File: src/rtl/fetch_buffer_if.sv
// fetch_buffer_if: fetch-to-decode queue bus
// Ports: flush, per-lane enqueue bundle (valid/pc/inst/pred_npc/gshare/bimodal/history),
//        in_ready, dequeue lanes (valid + same fields, lane 0 oldest), out_take, count.
interface fetch_buffer_if #(
    parameter int DEPTH     = 16,
    parameter int FETCH_W   = 2,
    parameter int DISP_W    = 2,
    parameter int HIST_BITS = 8
);
    logic                               flush;
    logic [FETCH_W-1:0]                 in_valid;
    logic [FETCH_W-1:0][31:0]           in_pc;
    logic [FETCH_W-1:0][31:0]           in_inst;
    logic [FETCH_W-1:0][31:0]           in_pred_npc;
    logic [FETCH_W-1:0]                 in_gshare_pred;
    logic [FETCH_W-1:0]                 in_bi_pred;
    logic [FETCH_W-1:0][HIST_BITS-1:0]  in_history;
    logic                               in_ready;
    logic [DISP_W-1:0]                  out_valid;
    logic [DISP_W-1:0][31:0]            out_pc;
    logic [DISP_W-1:0][31:0]            out_inst;
    logic [DISP_W-1:0][31:0]            out_pred_npc;
    logic [DISP_W-1:0]                  out_gshare_pred;
    logic [DISP_W-1:0]                  out_bi_pred;
    logic [DISP_W-1:0][HIST_BITS-1:0]   out_history;
    logic [$clog2(DISP_W+1)-1:0]        out_take;
    logic [$clog2(DEPTH+1)-1:0]         count;

    modport master (
        output flush, in_valid, in_pc, in_inst, in_pred_npc, in_gshare_pred, in_bi_pred,
               in_history, out_take,
        input  in_ready, out_valid, out_pc, out_inst, out_pred_npc, out_gshare_pred,
               out_bi_pred, out_history, count
    );
    modport slave (
        input  flush, in_valid, in_pc, in_inst, in_pred_npc, in_gshare_pred, in_bi_pred,
               in_history, out_take,
        output in_ready, out_valid, out_pc, out_inst, out_pred_npc, out_gshare_pred,
               out_bi_pred, out_history, count
    );
endinterface

File: src/rtl/fetch_buffer.sv
// fetch_buffer: in-order instruction queue between fetch/prediction and decode
// Ports: clock, reset (async active-low), bus (fetch_buffer_if.slave: enqueue bundle,
//        dequeue lanes, out_take, flush, in_ready, count).
module fetch_buffer #(
    parameter int DEPTH     = 16,
    parameter int FETCH_W   = 2,
    parameter int DISP_W    = 2,
    parameter int HIST_BITS = 8
) (
    input logic           clock,
    input logic           reset,
    fetch_buffer_if.slave bus
);
    localparam int AW = $clog2(DEPTH);
    localparam int CW = $clog2(DEPTH + 1);

    typedef struct packed {
        logic [31:0]          pc;
        logic [31:0]          inst;
        logic [31:0]          pred_npc;
        logic                 gshare_pred;
        logic                 bi_pred;
        logic [HIST_BITS-1:0] history;
    } entry_t;

    entry_t                       mem [DEPTH];
    logic [AW-1:0]                head, tail;
    logic [CW-1:0]                count, enq_num, take, eff_take;
    logic [FETCH_W-1:0][AW-1:0]   slot;
    logic                         ready, enq;

    // Ready looks only at registered occupancy so it never depends on decode this cycle.
    assign ready        = count <= CW'(DEPTH - FETCH_W);
    assign enq          = ready && |bus.in_valid && !bus.flush;
    assign take         = CW'(bus.out_take);
    assign eff_take     = take > count ? count : take;
    assign bus.in_ready = ready;
    assign bus.count    = count;

    // Compact sparse lanes: each valid lane lands after all lower valid lanes.
    always_comb begin
        enq_num = '0;
        slot    = '0;
        for (int i = 0; i < FETCH_W; i++) begin
            slot[i] = tail + enq_num[AW-1:0];
            enq_num = enq_num + CW'(bus.in_valid[i]);
        end
    end

    always_ff @(posedge clock or negedge reset) begin
        if (!reset) begin
            head  <= '0;
            tail  <= '0;
            count <= '0;
        end else if (bus.flush) begin
            head  <= '0;
            tail  <= '0;
            count <= '0;
        end else begin
            head  <= head + eff_take[AW-1:0];
            tail  <= tail + (enq ? enq_num[AW-1:0] : '0);
            count <= count + (enq ? enq_num : '0) - eff_take;
        end
    end

    always_ff @(posedge clock) begin
        for (int i = 0; i < FETCH_W; i++)
            if (enq && bus.in_valid[i])
                mem[slot[i]] <= '{pc: bus.in_pc[i], inst: bus.in_inst[i],
                                  pred_npc: bus.in_pred_npc[i],
                                  gshare_pred: bus.in_gshare_pred[i],
                                  bi_pred: bus.in_bi_pred[i], history: bus.in_history[i]};
    end

    for (genvar k = 0; k < DISP_W; k++) begin : g_out
        assign bus.out_valid[k]       = count > CW'(k);
        assign bus.out_pc[k]          = mem[head + AW'(k)].pc;
        assign bus.out_inst[k]        = mem[head + AW'(k)].inst;
        assign bus.out_pred_npc[k]    = mem[head + AW'(k)].pred_npc;
        assign bus.out_gshare_pred[k] = mem[head + AW'(k)].gshare_pred;
        assign bus.out_bi_pred[k]     = mem[head + AW'(k)].bi_pred;
        assign bus.out_history[k]     = mem[head + AW'(k)].history;
    end
endmodule
File: src/flat_wrapper.sv
// flat-port wrapper written by rule: the top's interface ports become plain ports
module fetch_buffer_flat 
#(
    parameter int DEPTH     = 16,
    parameter int FETCH_W   = 2,
    parameter int DISP_W    = 2,
    parameter int HIST_BITS = 8
)
  (clock, reset, bus_flush, bus_in_valid, bus_in_pc, bus_in_inst, bus_in_pred_npc, bus_in_gshare_pred, bus_in_bi_pred, bus_in_history, bus_out_take, bus_in_ready, bus_out_valid, bus_out_pc, bus_out_inst, bus_out_pred_npc, bus_out_gshare_pred, bus_out_bi_pred, bus_out_history, bus_count);
  fetch_buffer_if #(.DEPTH(DEPTH), .FETCH_W(FETCH_W), .DISP_W(DISP_W), .HIST_BITS(HIST_BITS)) bus_i ();
  input logic clock;
  input logic reset;
  input wire logic [$bits(bus_i.flush)-1:0] bus_flush;
  input wire logic [$bits(bus_i.in_valid)-1:0] bus_in_valid;
  input wire logic [$bits(bus_i.in_pc)-1:0] bus_in_pc;
  input wire logic [$bits(bus_i.in_inst)-1:0] bus_in_inst;
  input wire logic [$bits(bus_i.in_pred_npc)-1:0] bus_in_pred_npc;
  input wire logic [$bits(bus_i.in_gshare_pred)-1:0] bus_in_gshare_pred;
  input wire logic [$bits(bus_i.in_bi_pred)-1:0] bus_in_bi_pred;
  input wire logic [$bits(bus_i.in_history)-1:0] bus_in_history;
  input wire logic [$bits(bus_i.out_take)-1:0] bus_out_take;
  output wire logic [$bits(bus_i.in_ready)-1:0] bus_in_ready;
  output wire logic [$bits(bus_i.out_valid)-1:0] bus_out_valid;
  output wire logic [$bits(bus_i.out_pc)-1:0] bus_out_pc;
  output wire logic [$bits(bus_i.out_inst)-1:0] bus_out_inst;
  output wire logic [$bits(bus_i.out_pred_npc)-1:0] bus_out_pred_npc;
  output wire logic [$bits(bus_i.out_gshare_pred)-1:0] bus_out_gshare_pred;
  output wire logic [$bits(bus_i.out_bi_pred)-1:0] bus_out_bi_pred;
  output wire logic [$bits(bus_i.out_history)-1:0] bus_out_history;
  output wire logic [$bits(bus_i.count)-1:0] bus_count;
  assign bus_i.flush = bus_flush;
  assign bus_i.in_valid = bus_in_valid;
  assign bus_i.in_pc = bus_in_pc;
  assign bus_i.in_inst = bus_in_inst;
  assign bus_i.in_pred_npc = bus_in_pred_npc;
  assign bus_i.in_gshare_pred = bus_in_gshare_pred;
  assign bus_i.in_bi_pred = bus_in_bi_pred;
  assign bus_i.in_history = bus_in_history;
  assign bus_i.out_take = bus_out_take;
  assign bus_in_ready = bus_i.in_ready;
  assign bus_out_valid = bus_i.out_valid;
  assign bus_out_pc = bus_i.out_pc;
  assign bus_out_inst = bus_i.out_inst;
  assign bus_out_pred_npc = bus_i.out_pred_npc;
  assign bus_out_gshare_pred = bus_i.out_gshare_pred;
  assign bus_out_bi_pred = bus_i.out_bi_pred;
  assign bus_out_history = bus_i.out_history;
  assign bus_count = bus_i.count;
  fetch_buffer #(.DEPTH(DEPTH), .FETCH_W(FETCH_W), .DISP_W(DISP_W), .HIST_BITS(HIST_BITS)) u_core (.clock(clock), .reset(reset), .bus(bus_i));
endmodule
File: config.mk
export PLATFORM = asap7
export DESIGN_NAME = fetch_buffer_flat
export DESIGN_NICKNAME = d
export VERILOG_FILES = /design/src/rtl/fetch_buffer_if.sv /design/src/rtl/fetch_buffer.sv /design/src/flat_wrapper.sv
export SDC_FILE = /design/constraint.sdc
export NUM_CORES = 2
export LEC_CHECK = 0
export ABC_AREA = 1
export CELL_PAD_IN_SITES_DETAIL_PLACEMENT = 1
export CELL_PAD_IN_SITES_GLOBAL_PLACEMENT = 2
export CORE_MARGIN = 2
export CORE_UTILIZATION = 32
export CORNER = BC
export CTS_CLUSTER_DIAMETER = 10
export DETAILED_ROUTE_END_ITERATION = 10
export DONT_BUFFER_PORTS = 1
export PLACE_DENSITY = 0.73
export SETUP_SLACK_MARGIN = 50.0
export SYNTH_ARGS = -nofsm -noshare
export SYNTH_HDL_FRONTEND = slang
export SYNTH_SLANG_ARGS = --single-unit
File: constraint.sdc
# times in ps, capacitances in fF
create_clock -name clock -period 710 [get_ports clock]
set_input_delay 71 -clock clock [delete_from_list [all_inputs] [get_ports clock]]
set_output_delay 71 -clock clock [all_outputs]
set_load 1 [all_outputs]
==> results.sh <==
export IMPL_status="complete, but fails checks"
export IMPL_violations="slew limit"
export IMPL_grt_usage_pct=14.2
export IMPL_power_density_mw_per_mm2=8870
export IMPL_die_h_um=80.7
export IMPL_criticalPathCategory="reg -> out"
export IMPL_core_area_mm2=0.00586
export IMPL_ir_drop_v=0.00382
export IMPL_areaGrowthSynthToFinish_pct=9.06
export IMPL_cts_inserted_buffers=149
export IMPL_grt_remaining_overflow=0
export IMPL_htree_num_levels=4
export IMPL_finClkSkew_ps=14.8
export IMPL_worstPathArrival_ps=584
export IMPL_cts_tree="built"
export IMPL_drcViolationCount=0
export IMPL_antenna_cells_inserted=0
export IMPL_syn_cell_area_mm2=0.00188
export IMPL_synth_comb_area_leader="compound AO/OA/AOI/OAI gates"
export IMPL_num_fill_cells=35300
export IMPL_detail_route_first_pass_iterations=6
export IMPL_combined_flip_flop_and_latch_cell_area_um2=499
export IMPL_instances_no_fill=18600
export IMPL_leakagePower_uw=1.43
export IMPL_fmaxAchievable_ghz=1.53
export IMPL_post_route_cells_drive_above_1_share_pct=19.1
export IMPL_synth_ff_latch_count=1709
export IMPL_detail_route_wl_per_cell_um=4.33
export IMPL_timing_final_max_slew_violations=103
export IMPL_cts_max_path_buffers=4
export IMPL_synthSimpleGateAreaFrac_pct=24.2
export IMPL_share_of_the_cycle_needed_by_the_critical_path_after_routing_pct=92.3
export IMPL_yosys_warnings=1
export IMPL_crit_path_end_kind="output port"
export IMPL_hold_viol_final=0
export IMPL_vias_per_cell=9.13
export IMPL_placement_io_buffers=0
export IMPL_fp_dieArea_mm2=0.00652
export IMPL_clk_pin_slew_ps=17
export IMPL_placement_row_count=283
export IMPL_first_global_vias=147000
export IMPL_synthesis_instances=16900
export IMPL_nets=17700
export IMPL_synth_xor_xnor_area_share_pct=0.0511
export IMPL_num_vias=170000
export IMPL_worst_setup_path_start_kind="register"
export IMPL_setup_tns_ps=0
export IMPL_grt_start_max_net_pins=132
export IMPL_finalWorstPathRequiredPeriod_ps=655
export IMPL_synthesis_area_per_instance_um2=0.111
export IMPL_cp_data_required_time_ps=639
export IMPL_detail_route_antenna_nets=0
export IMPL_timing_critical_path_fanout_max=88
export IMPL_dieWidth_um=80.7
export IMPL_first_iter_violations=2529
export IMPL_slew_headroom_pct=-15.5
export IMPL_fraction_of_the_yosys_area_taken_by_sequential_cells_pct=26.5
export IMPL_gpl_final_weighted_congestion=0.574
export IMPL_tightest_slew_ps=370
export IMPL_cts_root_buf="BUFx16f"
export IMPL_rsz_0062_raised_after_global_routing="false"
export IMPL_synth_compound_area_share_pct=37.9
export IMPL_place_detailed_hpwl_um=47000
export IMPL_yosys_cell_types_count=36
export IMPL_first_pass_grt_wire_length_um=108000
export IMPL_start_util_pct=32.2
export IMPL_placed_cells=16500
export IMPL_synthAdderAreaFrac_pct=0.0611
export IMPL_clkSinkCount=1709
export IMPL_hold_class="in -> reg"
export IMPL_maxCapViolations=0
export IMPL_finalSetupViolCount=0
export IMPL_multi_input_area_mm2=0.00118
export IMPL_postRouteWirelength_um=80500
export IMPL_number_of_primary_i_o_pins=439
export IMPL_worstSkewPairLatency_ps=111
## metrics by stage
stage / worst slack [ps] / total power [uW] / instance area [um2] / utilization, % / hold slack [ps]
floorplan: 372 / 11500 / 1890 / - / 34.4
global placement: 137 / 12600 / 1830 / 31.2 / 35.3
detailed placement: 163 / 12600 / 1830 / 31.3 / 35.4
CTS: 59.1 / 18100 / 2050 / 35.0 / 0.0100
global route: 57.0 / 18700 / 2060 / 35.1 / 16.8
finish: 54.5 / 18200 / 2060 / 35.1 / 26.7
## synth_stat cells (all sizes together)
library cell	number	area, um2
AND2	405	35.4
TIEHI	1	0.0437
NOR3	11	2.03
FA	5	1.02
AO22	96	12.6
MAJ	1	0.131
OR4	17	1.74
OA211	119	13.9
NAND3	4	0.904
AO32	1	0.117
OA21	199	20.3
AOI211	13	2.27
DFFHQN	1696	495
AOI22	1267	185
OR2	46	4.02
BUF	1870	137
NAND2	3127	274
OAI21	1095	128
OR3	15	1.31
AOI21	758	88.4
OAI22	26	3.79
INV	1708	74.8
AND3	238	20.8
AO21	2754	241
DFFASRHQN	13	4.93
AOI221	76	15.5
OA22	20	2.92
NOR2	1331	116
AO221	11	1.60
XOR2	6	0.962
## critical path, cell delays in order, from the launching register on
cell	delay, ps
DFFASRHQNx1	54
BUFx3	41
BUFx6f	33
BUFx16f	38
BUFx3	74
AO21x1	33
AO21x1	18
AOI21x1	10
AOI21x1	12
AOI22x1	26
## where the power goes
part,switching (uW),internal (uW)
registers,390,4580
logic,4830,3390
clock network,1910,3130
total,7120,11100
## registers in the layout, summed over array words and instances (netlist names)
signal            flops
u_core.mem         1696
u_core.bus.count      5
u_core.head           4
u_core.tail           4
## kinds of logic (layout without fill, tap and decap cells)
kind of cell	count (synthesis)	in the layout
other cells	1	13
simple gates	5194	5195
buf+inv	3578	4217
compound gates	6435	6435
fa+ha+maj	6	6
xor+xnor	6	6
flops	1709	1709
## final cells by class
type | count | area share [%]
Multi-Input combinational cell | 11600 | 57.2
Sequential cell | 1709 | 24.3
Timing Repair Buffer | 2242 | 9.06
Inverter | 1708 | 3.66
Clock buffer | 185 | 3.47
Tap cell | 993 | 1.41
Clock inverter | 82 | 0.848
Tie cell | 13 | 0.0277
## metal layers
| metal | wire length [um] | part of all wire (%) | vias up | GRT usage (%) |
|---|---|---|---|---|
| M6 | 3 | 0.0037 | 0 | 0 |
| M7 | 0 | 0 | - | 0 |
| M3 | 39300 | 49 | 12200 | 29.7 |
| M2 | 30100 | 37 | 99500 | 33.0 |
| M4 | 9480 | 12 | 1030 | 3.89 |
| M5 | 1610 | 2.0 | 4 | 1.77 |
| M1 | - | - | 56800 | - |
## repair_timing
item	CTS	global route
setup buffers	10	0
pin swaps	9	0
gates resized for setup	4	6
setup endpoints to repair	45	5
cloned	1	0
endpoints found under the hold margin	1722	0
hold buffers	1740	0
## final timing paths
path | startpoint | endpoint | slack [ps] | cells past startpoint
setup reg to reg | u_core.bus.count[1]$_DFF_PN0_ | u_core.mem[5][15]$_DFFE_PP_ | 182 | 10
max in group asynchronous | reset | u_core.tail[2]$_DFF_PN0_ | 625 | 8
min in group asynchronous | reset | u_core.head[0]$_DFF_PN0_ | 37 | 7
setup / recovery | u_core.head[0]$_DFF_PN0_ | bus_out_pred_npc[25] | 55 | 9
hold / removal | bus_in_inst[23] | u_core.mem[9][65]$_DFFE_PP_ | 27 | 6
hold reg to reg | u_core.mem[15][0]$_DFFE_PP_ | u_core.mem[15][0]$_DFFE_PP_ | 36 | 1
## cells in the final DEF (no fill, tap or decap), types with 311 or more instances in the layout
cell type	count
OAI21x1	1095
INVx1	1695
BUFx3	311
NAND2x1	3115
AOI22x1	1267
DFFHQNx1	1696
AOI21x1	758
NOR2x1	1318
BUFx2	1747
AND2x2	400
AO21x1	2754
No activity file was read; power rests on OpenSTA's default activity.
